### config.mk
export PLATFORM = asap7
export DESIGN_NAME = port_rr_arbiter_flat
export DESIGN_NICKNAME = d
export VERILOG_FILES = /design/src/rtl/port_rr_arbiter_pkg.sv /design/src/rtl/port_rr_arbiter_if.sv /design/src/rtl/port_rr_arbiter_my_mux.sv /design/src/rtl/port_rr_arbiter.sv /design/src/flat_wrapper.sv
export SDC_FILE = /design/constraint.sdc
export NUM_CORES = 1
export LEC_CHECK = 0
export BUFFER_PORTS_ARGS = -buffer_cell BUFx2_ASAP7_75t_R
export CAP_MARGIN = 10
export CORE_AREA = 0.5 0.5 16.5 16.7
export CORNER = WC
export DETAILED_ROUTE_END_ITERATION = 12
export DIE_AREA = 0 0 17 17.2
export SYNTH_ARGS = -nofsm -noshare
export SYNTH_HDL_FRONTEND = slang
export SYNTH_SLANG_ARGS = --single-unit
### constraint.sdc
# times in ps, capacitances in fF
create_clock -name clk -period 480 [get_ports clk]
set_input_delay 72 -clock clk [delete_from_list [all_inputs] [get_ports clk]]
set_output_delay 72 -clock clk [all_outputs]
set_load 10 [all_outputs]
### src/rtl/port_rr_arbiter_pkg.sv
// Shared definitions for the round-robin pool-port arbiter.
package port_rr_arbiter_pkg;

  typedef enum logic {
    ST_IDLE = 1'b0,
    ST_BUSY = 1'b1
  } state_t;

  localparam int NUM_REQ_MIN = 3;
  localparam int NUM_REQ_MAX = 4;

  // my_mux only supports 3 or 4 select lines
  function automatic bit num_req_legal(input int n);
    return (n >= NUM_REQ_MIN) && (n <= NUM_REQ_MAX);
  endfunction

  // beat counter width; keeps one bit when forced rotation is disabled
  function automatic int cnt_width(input int max_beats);
    return (max_beats > 0) ? $clog2(max_beats + 1) : 1;
  endfunction

endpackage

### src/rtl/port_rr_arbiter_if.sv
// Requester-side and pool-side handshake bundle of the arbiter.
interface port_rr_arbiter_if #(
  parameter int NUM_REQ    = 3,
  parameter int DATA_WIDTH = 48
);
  logic [NUM_REQ-1:0]            req_valid;
  logic [NUM_REQ-1:0]            req_last;
  logic [NUM_REQ*DATA_WIDTH-1:0] req_data;
  logic [NUM_REQ-1:0]            req_ready;
  logic [NUM_REQ-1:0]            gnt;
  logic                          out_valid;
  logic [DATA_WIDTH-1:0]         out_data;
  logic [NUM_REQ-1:0]            out_src;
  logic                          out_last;
  logic                          out_ready;

  // environment side: requesters plus pool port
  modport master (
    output req_valid, req_last, req_data, out_ready,
    input  req_ready, gnt, out_valid, out_data, out_src, out_last
  );

  // arbiter side
  modport slave (
    input  req_valid, req_last, req_data, out_ready,
    output req_ready, gnt, out_valid, out_data, out_src, out_last
  );
endinterface

### src/rtl/port_rr_arbiter_my_mux.sv
// One-hot AND-OR payload selector; an all-zero select gives zero.
module my_mux #(
  parameter int DATA_WIDTH = 48,
  parameter int CTRL_WIDTH = 3
) (
  input  logic [CTRL_WIDTH*DATA_WIDTH-1:0] i_data,
  input  logic [CTRL_WIDTH-1:0]            i_ctrl,
  output logic [DATA_WIDTH-1:0]            o_data
);

  // OR together every slice whose select bit is set
  always_comb begin
    o_data = '0;
    for (int i = 0; i < CTRL_WIDTH; i++) begin
      if (i_ctrl[i]) o_data = o_data | i_data[i*DATA_WIDTH +: DATA_WIDTH];
    end
  end

endmodule

### src/rtl/port_rr_arbiter.sv
// Burst-granular round-robin arbiter sharing one pool port, registered output.
//   state   | meaning
//   ST_IDLE | no grant; picks the next requester from ptr (1 cycle)
//   ST_BUSY | grant held until a last beat or the beat limit is accepted
module port_rr_arbiter
  import port_rr_arbiter_pkg::*;
#(
  parameter int NUM_REQ    = 3,
  parameter int DATA_WIDTH = 48,
  parameter int MAX_BEATS  = 16
) (
  input  logic           clk,
  input  logic           rst,
  port_rr_arbiter_if.slave bus
);

  localparam int PTR_W = $clog2(NUM_REQ);
  localparam int CNT_W = cnt_width(MAX_BEATS);

  if (!num_req_legal(NUM_REQ)) begin : g_bad_num_req
    $error("port_rr_arbiter: NUM_REQ must be 3 or 4");
  end

  state_t                r_state, w_state_nxt;
  logic [NUM_REQ-1:0]    r_gnt, w_gnt_nxt;
  logic [PTR_W-1:0]      r_ptr, w_ptr_nxt;
  logic [CNT_W-1:0]      r_beat_cnt, w_beat_cnt_nxt;
  logic                  r_out_valid, r_out_last;
  logic [DATA_WIDTH-1:0] r_out_data;
  logic [NUM_REQ-1:0]    r_out_src;

  logic                  w_load, w_accept, w_last_g, w_cap, w_release, w_cnt_sat;
  logic [NUM_REQ-1:0]    w_req_ready;
  logic [DATA_WIDTH-1:0] w_mux_data;

  // rotate requests so ptr sits at bit 0, take lowest set bit, rotate back
  function automatic logic [NUM_REQ-1:0] rr_pick(input logic [NUM_REQ-1:0] req,
                                                 input logic [PTR_W-1:0]   ptr);
    logic [2*NUM_REQ-1:0] dbl;
    logic [2*NUM_REQ-1:0] back;
    logic [NUM_REQ-1:0]   rot;
    logic [NUM_REQ-1:0]   pick;
    dbl  = {req, req} >> ptr;
    rot  = dbl[NUM_REQ-1:0];
    pick = rot & (~rot + 1'b1);
    back = {pick, pick} << ptr;
    return back[2*NUM_REQ-1:NUM_REQ];
  endfunction

  function automatic logic [PTR_W-1:0] onehot_idx(input logic [NUM_REQ-1:0] oh);
    logic [PTR_W-1:0] idx;
    idx = '0;
    for (int i = 0; i < NUM_REQ; i++) begin
      if (oh[i]) idx = PTR_W'(i);
    end
    return idx;
  endfunction

  my_mux #(
    .DATA_WIDTH (DATA_WIDTH),
    .CTRL_WIDTH (NUM_REQ)
  ) u_mux (
    .i_data (bus.req_data),
    .i_ctrl (r_gnt),
    .o_data (w_mux_data)
  );

  // a beat may move only when the output register is empty or draining
  assign w_load      = ~r_out_valid | bus.out_ready;
  assign w_req_ready = r_gnt & {NUM_REQ{w_load}};
  assign w_accept    = |(bus.req_valid & w_req_ready);
  assign w_last_g    = |(bus.req_last & r_gnt);
  assign w_cap       = (MAX_BEATS != 0) &&
                       (((CNT_W+1)'(r_beat_cnt) + 1'b1) == (CNT_W+1)'(MAX_BEATS));
  assign w_release   = w_accept & (w_last_g | w_cap);
  assign w_cnt_sat   = (r_beat_cnt == {CNT_W{1'b1}});

  // next-state: arbitrate in IDLE, hold grant in BUSY until release
  always_comb begin
    w_state_nxt    = r_state;
    w_gnt_nxt      = r_gnt;
    w_ptr_nxt      = r_ptr;
    w_beat_cnt_nxt = r_beat_cnt;
    case (r_state)
      ST_IDLE: begin
        if (|bus.req_valid) begin
          w_gnt_nxt   = rr_pick(bus.req_valid, r_ptr);
          w_state_nxt = ST_BUSY;
        end
      end
      ST_BUSY: begin
        if (w_release) begin
          w_gnt_nxt      = '0;
          w_state_nxt    = ST_IDLE;
          w_ptr_nxt      = (onehot_idx(r_gnt) == PTR_W'(NUM_REQ-1)) ? '0
                                                                    : onehot_idx(r_gnt) + 1'b1;
          w_beat_cnt_nxt = '0;
        end else if (w_accept && (MAX_BEATS != 0) && !w_cnt_sat) begin
          w_beat_cnt_nxt = r_beat_cnt + 1'b1;
        end
      end
      default: begin
        w_state_nxt = ST_IDLE;
        w_gnt_nxt   = '0;
      end
    endcase
  end

  // FSM, grant, pointer and beat-count registers
  always_ff @(posedge clk) begin
    if (rst) begin
      r_state    <= ST_IDLE;
      r_gnt      <= '0;
      r_ptr      <= '0;
      r_beat_cnt <= '0;
    end else begin
      r_state    <= w_state_nxt;
      r_gnt      <= w_gnt_nxt;
      r_ptr      <= w_ptr_nxt;
      r_beat_cnt <= w_beat_cnt_nxt;
    end
  end

  // output register: load on accept, empty once the pool takes the beat
  always_ff @(posedge clk) begin
    if (rst) begin
      r_out_valid <= 1'b0;
      r_out_data  <= '0;
      r_out_src   <= '0;
      r_out_last  <= 1'b0;
    end else if (w_accept) begin
      r_out_valid <= 1'b1;
      r_out_data  <= w_mux_data;
      r_out_src   <= r_gnt;
      r_out_last  <= w_last_g;
    end else if (r_out_valid && bus.out_ready) begin
      r_out_valid <= 1'b0;
    end
  end

  assign bus.req_ready = w_req_ready;
  assign bus.gnt       = r_gnt;
  assign bus.out_valid = r_out_valid;
  assign bus.out_data  = r_out_data;
  assign bus.out_src   = r_out_src;
  assign bus.out_last  = r_out_last;

endmodule

### src/flat_wrapper.sv
// flat-port wrapper written by rule: the top's interface ports become plain ports
module port_rr_arbiter_flat import port_rr_arbiter_pkg::*;
#(
  parameter int NUM_REQ    = 3,
  parameter int DATA_WIDTH = 48,
  parameter int MAX_BEATS  = 16
)
  (clk, rst, bus_req_valid, bus_req_last, bus_req_data, bus_out_ready, bus_req_ready, bus_gnt, bus_out_valid, bus_out_data, bus_out_src, bus_out_last);
  port_rr_arbiter_if #(.NUM_REQ(NUM_REQ), .DATA_WIDTH(DATA_WIDTH)) bus_i ();
  input  logic clk;
  input  logic rst;
  input wire logic [$bits(bus_i.req_valid)-1:0] bus_req_valid;
  input wire logic [$bits(bus_i.req_last)-1:0] bus_req_last;
  input wire logic [$bits(bus_i.req_data)-1:0] bus_req_data;
  input wire logic [$bits(bus_i.out_ready)-1:0] bus_out_ready;
  output wire logic [$bits(bus_i.req_ready)-1:0] bus_req_ready;
  output wire logic [$bits(bus_i.gnt)-1:0] bus_gnt;
  output wire logic [$bits(bus_i.out_valid)-1:0] bus_out_valid;
  output wire logic [$bits(bus_i.out_data)-1:0] bus_out_data;
  output wire logic [$bits(bus_i.out_src)-1:0] bus_out_src;
  output wire logic [$bits(bus_i.out_last)-1:0] bus_out_last;
  assign bus_i.req_valid = bus_req_valid;
  assign bus_i.req_last = bus_req_last;
  assign bus_i.req_data = bus_req_data;
  assign bus_i.out_ready = bus_out_ready;
  assign bus_req_ready = bus_i.req_ready;
  assign bus_gnt = bus_i.gnt;
  assign bus_out_valid = bus_i.out_valid;
  assign bus_out_data = bus_i.out_data;
  assign bus_out_src = bus_i.out_src;
  assign bus_out_last = bus_i.out_last;
  port_rr_arbiter #(.NUM_REQ(NUM_REQ), .DATA_WIDTH(DATA_WIDTH), .MAX_BEATS(MAX_BEATS)) u_core (.clk(clk), .rst(rst), .bus(bus_i));
endmodule
# Yosys cells after proc, flatten, opt, wreduce, memory -nomap -nowiden
# Cells that the tools add are included.
dict set report totals {
  reg_bits 64
  latchBits 0
  ram_bits 0
  rom_bits 0
  inputBits 153
  output_inout_bits 59
  word_cells 60
  memories 0
}
dict set report classes {
  addsub 4
  multipliers 0
  div 0
  magnitude_cmp 0
  n_eq_ne 5
  shifts 2
  mux 18
  bitwise_logic 12
  n_reduce_logical 11
}
# cell n
set ops {}
lappend ops {{48-bit 2-to-1 mux} 3}
lappend ops {{48-bit bitwise OR} 2}
lappend ops {{3-bit bitwise AND} 4}
lappend ops {{5-bit 2-to-1 mux} 2}
lappend ops {{3-bit OR reduction} 3}
lappend ops {{2-bit 2-to-1 mux} 4}
lappend ops {{5-bit by 1-bit adder with 6-bit output (second input constant)} 1}
lappend ops {{6-bit by 5-bit equality test with 1-bit output (second input constant)} 1}
lappend ops {{3-bit 2-to-1 mux} 2}
lappend ops {{3-bit one-hot mux with 2 select lines} 1}
lappend ops {{2-bit AND reduction} 3}
lappend ops {{6-bit by 2-bit << shifter with 6-bit output} 1}
lappend ops {{6-bit by 2-bit >> shifter with 3-bit output} 1}
lappend ops {{5-bit by 1-bit adder with 5-bit output (second input constant)} 1}
lappend ops {{5-bit equality test (second input constant)} 1}
lappend ops {{1-bit 2-to-1 mux} 5}
lappend ops {{2-bit nonzero test} 2}
lappend ops {{3-bit by 1-bit adder with 3-bit output (second input constant)} 1}
lappend ops {{3-bit inverter} 1}
lappend ops {{2-bit by 1-bit adder with 2-bit output (second input constant)} 1}
lappend ops {{2-bit equality test (second input constant)} 1}
lappend ops {{1-bit logical AND} 2}
lappend ops {{2-bit by 1-bit inequality test with 1-bit output (second input constant)} 1}
lappend ops {{2-bit inequality test (second input constant)} 1}
lappend ops {{other kinds (5)} 7}

# Longest topological paths before layout
# Gate-level depths: netlist of run 1.
dict set report logic_depth {
  ltp_word 10
  mapped_depth 8
  ltp_nobuf 5
}

# By module
# Synthesis of run 1 repeated with hierarchy kept, for this count alone.
dict set report hier_totals {
  hier_cells 431
  hier_area_um2 55.812
}
# module instances cells_per_inst area_per_inst_um2 seq_area_each_um2
set by_module_without_submodules {}
lappend by_module_without_submodules {port_rr_arbiter 1 368 45.081 18.662}
lappend by_module_without_submodules {my_mux 1 63 10.731 0.000}

# Worst setup path before layout of run 1
# No wires, ideal clock.
dict set report synth_path {
  path_kind {flip-flop to flip-flop}
  start {register u_core.r_gnt[2] (netlist: u_core.bus.gnt[2])}
  end {register u_core.r_gnt[0] (netlist: u_core.bus.gnt[0])}
  setup_time_ps 29.6
  arrival_time_ps 376.9
  required_ps 450.4
  slack_ps 73.5
  stages_incl_launch_ff 7
  synth_period_minus_slack_ps 406.5
  path_cell_list {DFFHQNx1 > INVx3 > AO222x2 > OA211x2 > BUFx6f > OA33x2 > NOR2x2}
}
dict set report synth_between {
  elab_chain_cells 6
  elab_cells_between_ends 9
  classes_between {eq/ne (1); bitwise (5); reduce/logical (3)}
}
# element line
set synth_lines {}
lappend synth_lines {{start: declaration} port_rr_arbiter.sv:25} ;# logic [NUM_REQ-1:0] r_gnt, w_gnt_nxt;
lappend synth_lines {{start signal: assignment} port_rr_arbiter.sv:118} ;# r_gnt <= w_gnt_nxt;
lappend synth_lines {{3-bit bitwise AND (on tied branches)} {port_rr_arbiter.sv:70, port_rr_arbiter.sv:72}}
lappend synth_lines {{3-bit bitwise AND or 3-bit OR reduction (tied branches)} {port_rr_arbiter.sv:71, port_rr_arbiter.sv:72}}
lappend synth_lines {{3-bit OR reduction or 1-bit bitwise OR (tied branches)} {port_rr_arbiter.sv:71, port_rr_arbiter.sv:75}}
lappend synth_lines {{1-bit bitwise AND *} port_rr_arbiter.sv:75} ;# assign w_release = w_accept & (w_last_g | w_cap);
lappend synth_lines {{2-bit inequality test (no line) *} --}
lappend synth_lines {{2-bit AND reduction (no line) *} --}
# Every way passes the cells marked *; elsewhere a longest branch is shown, timed or not.
# A chain may end at the register's enable or synchronous reset.

# Worst setup path in the final report of run 1
dict set report layout_path {
  start {register u_core.r_gnt[1] (netlist: u_core.bus.gnt[1])}
  end {output port bus_gnt[1]}
}
# element line
set layout_rtl {}
lappend layout_rtl {{end: declaration} flat_wrapper.sv:17} ;# output wire logic [$bits(bus_i.gnt)-1:0] bus_gnt;
# No word-level cell between the ends.

==> out/results.tsv, run 1 <==
metric	value	unit
drc_errors	0	
yosysTopAreaCell	DFFHQNx1	
start_util	0.229	
ys_warn_count	1	
setup.worst_path.class	flop to primary output	
synth.cell_area	58.0	sq um
cts_tree	done	
path_buf_inv	3	
first_pass_iters	4	
holdWs	26.3	ps
path_clk_slew	32	ps
path_max_fanout	45	
layout.nets	730	
finalPower	352	uW
period_share	0.949	
hp-class	input port to flop	
p_leak	912	nW
layout_common_cells	BUFx2 (212), INVx1 (64), DFFHQNx1 (64)	
synth_top_area_share	0.322	
area_growth	18.9	%
slew_headroom	0.562	
postPlaceCellArea	67.4	sq um
postCtsSetupRepairBufs	0	
slew_violations	0	
synth_nets	585	
grt_pass1_wl	2.22	mm
clock-sinks	64	
die_y	17.2	um
layout.cells.non_filler	698	
post-dp-hpwl	1.09	mm
synthCells	432	
diodes	0	
dieArea	292	sq um
ys_top_cells_by_area	DFFHQNx1 (32%), AO222x2 (15%), BUFx6f (11%), OA211x2 (11%), OR2x2 (7.5%)	
layout_commonest_cell	BUFx2	
worst_pin_slew	140	ps
fin_crit	456	ps
htreeDepth	3	
numCtsBuffers	9	
setup_violations	0	
max_cap_violations	0	
cpMaxStageDelayCell	DFFHQNx1	
drive_above_1_share	0.705	
die_w	17	um
clock.fmax	2.19	GHz
status	complete, no violations	
irDropWorstVdd	1.49	mV
num_io_pins	212	
ctsHoldBuffers	0	
critical_path_arrival	384	ps
insertion_delay	92	ps
syn_avg_cell_area	0.134	sq um
max_stage_delay	114	ps
grt_setup_unrepaired	false	
overflow	0	
io_buffers	211	
drt_iter0_drc	119	
yosysSeqAreaShare	0.322	
crit_path_cell_trace	INVx4, BUFx6f, BUFx3	
ant_nets	0	
path_delay_family	buffers and inverters	
worstPathRequired	408	ps
post_drt_wl_per_cell	2.06	um
grt.total_usage	0.0598	
fin_setup_tns	0	ps
ys_seq_elements	64	
grt_max_degree	46	
core-area	254	sq um
cts_root_buf	BUFx4	
rows	59	
finClkSkew	6.10	ps
startpoint_type	flop	
vias	4654	
netlist-cell-type-count	31	
stdcell_area	69.0	sq um
hold_violations	0	
dp.cells	685	
worst_setup_path_end_kind	primary output	
grt_pass1_vias	4627	
place_congestion	0.544	
avgViaCountPerCell	6.67	
wirelength	1.44	mm
clk_path_buf_depth	2	
powerDensity	5090	mW/mm^2
## through the flow
step	utilization	setup WS, ps
CTS	0.272	2.12
finish	0.272	24.3
global placement	0.265	51.2
detailed placement	0.265	48.1
floorplan	-	73.5
global route	0.272	4.03
## routing by layer
| metal | wire length (um) | up-vias | track usage | part of all wire |
|---|---|---|---|---|
| M3 | 646 | 338 | 0.112 | 0.45 |
| M1 | - | 1803 | - | - |
| M6 | 0 | 0 | 0 | 0 |
| M4 | 156 | 152 | 0.0306 | 0.11 |
| M5 | 105 | 0 | 0.0281 | 0.073 |
| M2 | 531 | 2361 | 0.124 | 0.37 |
| M7 | 0 | - | 0 | 0 |
## synthesized netlist by cell type
| library cell | instances |
|---|---|
| INVx1 | 65 |
| DFFHQNx1 | 64 |
| OA211x2 | 54 |
| AO222x2 | 50 |
| OR2x2 | 50 |
| BUFx6f | 45 |
| BUFx2 | 36 |
| NOR2x1 | 10 |
| OA21x2 | 7 |
| OR3x1 | 7 |
| NAND2x1 | 6 |
| BUFx12f | 5 |
| AND3x1 | 4 |
| AO21x1 | 4 |
| NOR2x2 | 3 |
| AND4x1 | 2 |
| AO221x1 | 2 |
| AOI21x1 | 2 |
| INVx3 | 2 |
| OA33x2 | 2 |
| OR4x1 | 2 |
| AND2x2 | 1 |
| AND5x1 | 1 |
| AOI211x1 | 1 |
| AOI221x1 | 1 |
| AOI22x1 | 1 |
| BUFx3 | 1 |
| INVx4 | 1 |
| NOR3x1 | 1 |
| OA222x2 | 1 |
| OA22x2 | 1 |
## path summary, 6_finish.rpt
| kind | from | end | slack [ps] | depth (start not counted) |
|---|---|---|---|---|
| max | u_core.bus.gnt[1] | bus_gnt[1] | 24 | 3 |
| min | rst | u_core.bus.gnt[2] | 26 | 2 |
| max reg2reg | u_core.bus.gnt[1] | u_core.bus.out_data[22] | 46 | 6 |
| min reg2reg | u_core.r_beat_cnt[3] | u_core.r_beat_cnt[3] | 89 | 1 |
## power by group
| part | switching [mW] | internal (mW) |
|---|---|---|
| Sequential | 0.00410 | 0.140 |
| Clock | 0.0445 | 0.0442 |
| Combinational | 0.0676 | 0.0506 |
| Total | 0.116 | 0.234 |
## cell type report
| cell class | instances | area, sq um |
|---|---|---|
| Fill cell | 1195 | 185 |
| Multi-Input combinational cell | 213 | 25.7 |
| Sequential cell | 64 | 18.7 |
| Timing Repair Buffer | 221 | 16.5 |
| Tap cell | 118 | 3.44 |
| Inverter | 68 | 3.09 |
| Clock buffer | 12 | 1.44 |
| Clock inverter | 2 | 0.146 |
## flip-flops by register name (all words and copies together), names as in the netlist
name and count:
u_core.bus.gnt 3, u_core.bus.out_last 1, u_core.bus.out_valid 1, u_core.bus.out_data 48, u_core.bus.out_src 3, u_core.r_ptr 2
u_core.r_beat_cnt 5, u_core.r_state 1
## what timing repair did
| item | 4_1_cts | 5_1_grt |
|---|---|---|
| gates resized for setup | 6 | 2 |
| setup endpoints to repair | 2 | 3 |
| hold endpoints to repair | 0 | 0 |
## cell families (layout without fill, tap and decap cells)
| group | Yosys count | count (layout) | synth area share |
|---|---|---|---|
| buffers and inverters | 155 | 303 | 0.235 |
| AO/OA/AOI/OAI | 126 | 126 | 0.306 |
| flip-flops | 64 | 64 | 0.322 |
| AND/OR/NAND/NOR | 87 | 87 | 0.137 |
No activity file was read; power rests on OpenSTA's default activity.
==> run 2, diff against run 1 <==
--- a/config.mk
+++ b/config.mk
@@ -11,6 +11,7 @@
 export CORNER = WC
 export DETAILED_ROUTE_END_ITERATION = 12
 export DIE_AREA = 0 0 17 17.2
+export PLACE_DENSITY = 0.43
 export SYNTH_ARGS = -nofsm -noshare
 export SYNTH_HDL_FRONTEND = slang
 export SYNTH_SLANG_ARGS = --single-unit
==> constraint.sdc (replaced) <==
# times in ps, capacitances in fF
create_clock -name clk -period 520 [get_ports clk]
set_input_delay 78 -clock clk [delete_from_list [all_inputs] [get_ports clk]]
set_output_delay 78 -clock clk [all_outputs]
set_load 10 [all_outputs]
==> out/results.tsv, run 2 (synthesis results as in run 1) <==
metric	value	unit
die_y	17.2	um
power_frac_comb	0.302	
p_int	253	uW
hp-class	input port to flop	
clk_path_buf_depth	2	
pwr-share-seq	0.364	
path_clk_slew	33	ps
core-area	254	sq um
startpoint_type	flop	
grt_pass1_wl	2.18	mm
area_growth	20.6	%
layout.cells.non_filler	700	
drive_above_1_share	0.706	
layout_commonest_cell	BUFx2	
io_buffers	211	
p_leak	932	nW
crit_path_cell_trace	INVx3, BUFx2, BUFx2	
num_io_pins	212	
period_share	0.967	
max_cap_violations	0	
worstPathRequired	442	ps
vias	4629	
wirelength	1.46	mm
cpMaxStageDelayCell	DFFHQNx1	
slew_violations	0	
status	complete, no violations	
p_sw	111	uW
first_pass_iters	4	
layout_common_cells	BUFx2 (216), INVx1 (64), DFFHQNx1 (64)	
die_w	17	um
cts_resized	0	
path_delay_family	buffers and inverters	
critical_path_arrival	425	ps
avgViaCountPerCell	6.61	
slew_headroom	0.446	
setup_violations	0	
fin_setup_tns	0	ps
diodes	0	
largest_reg_flops	48	
hold_violations	0	
drt_iter0_drc	101	
finClkSkew	6.26	ps
postCtsSetupRepairBufs	0	
dp.cells	685	
worst_setup_path_end_kind	primary output	
cts_tree	done	
ant_nets	0	
numCtsBuffers	9	
p_clk_frac	0.333	
post_drt_wl_per_cell	2.08	um
max_stage_delay	109	ps
place_congestion	0.553	
insertion_delay	92	ps
grt.total_usage	0.0587	
post-dp-hpwl	1.10	mm
drc_errors	0	
powerDensity	5210	mW/mm^2
layout.nets	730	
setup.worst_path.class	flop to primary output	
ctsHoldBuffers	0	
clock.fmax	1.99	GHz
irDropWorstVdd	1.41	mV
grt_pass1_vias	4697	
rows	59	
fin_crit	503	ps
clock-sinks	64	
p_sw_frac	0.304	
worst_pin_slew	177	ps
cts_root_buf	BUFx4	
grt_max_degree	35	
path_max_fanout	29	
overflow	0	
dieArea	292	sq um
crit_top_cell	BUFx2	
htreeDepth	3	
grt_setup_unrepaired	false	
path_buf_inv	3	
start_util	0.229	
==> run 2: cell types whose count changed in the layout (fill, tap and decap cells not counted) <==
cell / previous run / this run
BUFx3: 4 / 1
INVx3: 4 / 3
BUFx10: 2 / 0
BUFx24: 0 / 3
BUFx2: 212 / 216
BUFx5: 0 / 1
==> run 2: cell type report <==
class,count,area (sq um)
clock buffers,15,2.54
clock inverters,1,0.0729
fillers,1176,184
inverters,68,3.09
multi-input cells,213,25.7
flip-flops and latches,64,18.7
well taps,118,3.44
repair buffers,221,16.5
==> run 2: power by group through the flow <==
stage / Combinational (mW) / Sequential [mW] / Clock (mW)
finish: 0.110 / 0.133 / 0.122
floorplan: 0.101 / 0.137 / 0
detailed placement: 0.111 / 0.137 / 0
CTS: 0.111 / 0.133 / 0.124
global route: 0.115 / 0.133 / 0.128
global placement: 0.111 / 0.137 / 0
==> run 2: routing by layer <==
layer | wire, um | vias up | track usage
M1 | - | 1805 | -
M2 | 591 | 2413 | 0.129
M3 | 661 | 288 | 0.112
M4 | 125 | 123 | 0.0237
M5 | 80 | 0 | 0.0235
M6 | 0 | 0 | 0
M7 | 0 | - | 0
==> run 2: worst paths after layout <==
| check | from | endpoint | slack, ps | depth (start not counted) |
|---|---|---|---|---|
| setup / recovery | u_core.bus.gnt[0] | bus_gnt[0] | 17 | 3 |
| hold / removal | rst | u_core.bus.gnt[1] | 31 | 2 |
| setup reg to reg | u_core.bus.gnt[2] | u_core.r_beat_cnt[2] | 33 | 6 |
| hold reg to reg | u_core.r_beat_cnt[3] | u_core.r_beat_cnt[3] | 86 | 1 |
==> run 2: metrics by stage <==
stage	setup WS (ps)	hold WS, ps	util	power (mW)	area [sq um]
detailed placement	92.5	85.8	0.266	0.248	67.4
global route	1.80	26.3	0.276	0.376	70.0
global placement	101	86.1	0.266	0.248	67.4
floorplan	114	82.1	-	0.238	58.0
CTS	4.59	27.6	0.276	0.368	70.1
finish	17.2	30.6	0.276	0.364	70.0
==> run 3, diff against run 2 <==
--- a/config.mk
+++ b/config.mk
@@ -7,11 +7,13 @@
 export LEC_CHECK = 0
 export BUFFER_PORTS_ARGS = -buffer_cell BUFx2_ASAP7_75t_R
 export CAP_MARGIN = 10
+export CELL_PAD_IN_SITES_DETAIL_PLACEMENT = 0
+export CELL_PAD_IN_SITES_GLOBAL_PLACEMENT = 1
 export CORE_AREA = 0.5 0.5 16.5 16.7
 export CORNER = WC
 export DETAILED_ROUTE_END_ITERATION = 12
 export DIE_AREA = 0 0 17 17.2
-export PLACE_DENSITY = 0.43
+export PLACE_DENSITY = 0.54
 export SYNTH_ARGS = -nofsm -noshare
 export SYNTH_HDL_FRONTEND = slang
 export SYNTH_SLANG_ARGS = --single-unit
==> out/results.tsv, run 3 (synthesis results as in run 1) <==
metric	value	unit
path_clk_slew	31	ps
dp.cells	685	
io_buffers	211	
fin_setup_tns	0	ps
area_growth	18.9	%
grt_pass1_vias	4659	
cts_resized	0	
layout_common_cells	BUFx2 (219), INVx1 (64), DFFHQNx1 (64)	
p_leak	905	nW
clk_path_buf_depth	2	
finClkSkew	5.25	ps
post-dp-hpwl	1.10	mm
fin_crit	496	ps
status	complete, no violations	
setup_violations	0	
irDropWorstVdd	1.19	mV
holdPathStages	2	
layout.nets	730	
grt_max_degree	37	
critical_path_arrival	418	ps
rows	59	
r2r-start	u_core.bus.gnt[1]	
holdWs	33.9	ps
powerDensity	4760	mW/mm^2
groute.layer.m2.usage	0.131	
post_drt_wl_per_cell	2.05	um
grt_setup_unrepaired	false	
hp-class	input port to flop	
period_share	0.953	
htreeDepth	3	
path_max_fanout	29	
reg2reg_slack	47	ps
slew_violations	0	
slew_headroom	0.472	
clock.fmax	2.02	GHz
insertion_delay	90	ps
drt_iter0_drc	131	
hold_path_end	u_core.bus.gnt[1]	
postCtsSetupRepairBufs	0	
cts_tree	done	
avgViaCountPerCell	6.59	
first_pass_iters	4	
layout_commonest_cell	BUFx2	
vias	4611	
gr-usage-m3	0.114	
worstPathRequired	442	ps
hold_violations	0	
grt_pass1_wl	2.22	mm
largest_reg_flops	48	
diodes	0	
setup.worst_path.class	flop to primary output	
overflow	0	
min-delay-start	rst	
start_util	0.229	
r2r_end	u_core.r_beat_cnt[2]	
layout.cells.non_filler	700	
worst_setup_path_end_kind	primary output	
drc_errors	0	
core-area	254	sq um
drive_above_1_share	0.706	
numCtsBuffers	9	
max_cap_violations	0	
cts_root_buf	BUFx4	
ff2ff_path_depth	6	
die_w	17	um
die_y	17.2	um
num_io_pins	212	
ant_nets	0	
grt_util_m4	0.0229	
fillCellCount	1238	
startpoint_type	flop	
place_congestion	0.542	
worst_pin_slew	169	ps
clock-sinks	64	
dieArea	292	sq um
ctsHoldBuffers	0	
wirelength	1.43	mm
grt.total_usage	0.0595	
stdcell_area	69.0	sq um
globalRoute.busiestLayer	M2	
postPlaceCellArea	67.3	sq um
-- run 3: cell count changes in the layout (fill, tap and decap cells not counted) --
cell    change
BUFx6f      -2
BUFx24      -3
BUFx10      +2
BUFx2       +3
-- run 3: critical path, stage by stage, from the launching register on --
cell and delay [ps]:
DFFHQNx1 115, INVx3 31, BUFx2 86, BUFx2 89
-- run 3: how the worst max path moves through the flow --
stage | from | end | slack, ps
4_1_cts | u_core.bus.gnt[1] | bus_gnt[1] | 14
6_report | u_core.bus.gnt[2] | bus_gnt[2] | 24
3_3_place_gp | u_core.bus.gnt[1] | u_core.bus.out_data[36] | 110
3_5_place_dp | u_core.bus.gnt[1] | u_core.bus.out_data[36] | 102
5_1_grt | u_core.bus.gnt[2] | bus_gnt[2] | 4
2_1_floorplan | u_core.bus.gnt[2] | u_core.bus.gnt[0] | 114
-- run 3: cell type report --
class / instances / area, sq um / area share
Clock buffer: 15 / 1.71 / 0.0247
Inverter: 68 / 3.09 / 0.0448
Multi-Input combinational cell: 213 / 25.7 / 0.373
Clock inverter: 1 / 0.0729 / 0.00106
Timing Repair Buffer: 221 / 16.3 / 0.236
Sequential cell: 64 / 18.7 / 0.270
Tap cell: 118 / 3.44 / 0.0499
-- run 3: stage by stage --
stage | setup slack [ps] | util | total power [mW]
floorplan | 114 | - | 0.238
global placement | 110 | 0.265 | 0.248
detailed placement | 102 | 0.265 | 0.248
CTS | 14.4 | 0.272 | 0.333
global route | 3.80 | 0.272 | 0.340
finish | 24.5 | 0.272 | 0.329
-- run 3: routing by layer --
layer  up-vias  wire length (um)
M2        2339               559
M3         333               652
M4         134               137
M1        1805                 -
M7           -                 0
M6           0                 0
M5           0                85
-- run 3: report_power, final --
| part | internal, mW | switching [mW] | total [mW] |
|---|---|---|---|
| logic | 0.0465 | 0.0624 | 0.110 |
| clock network | 0.0458 | 0.0405 | 0.0863 |
| registers | 0.129 | 0.00383 | 0.133 |
| total | 0.221 | 0.107 | 0.329 |
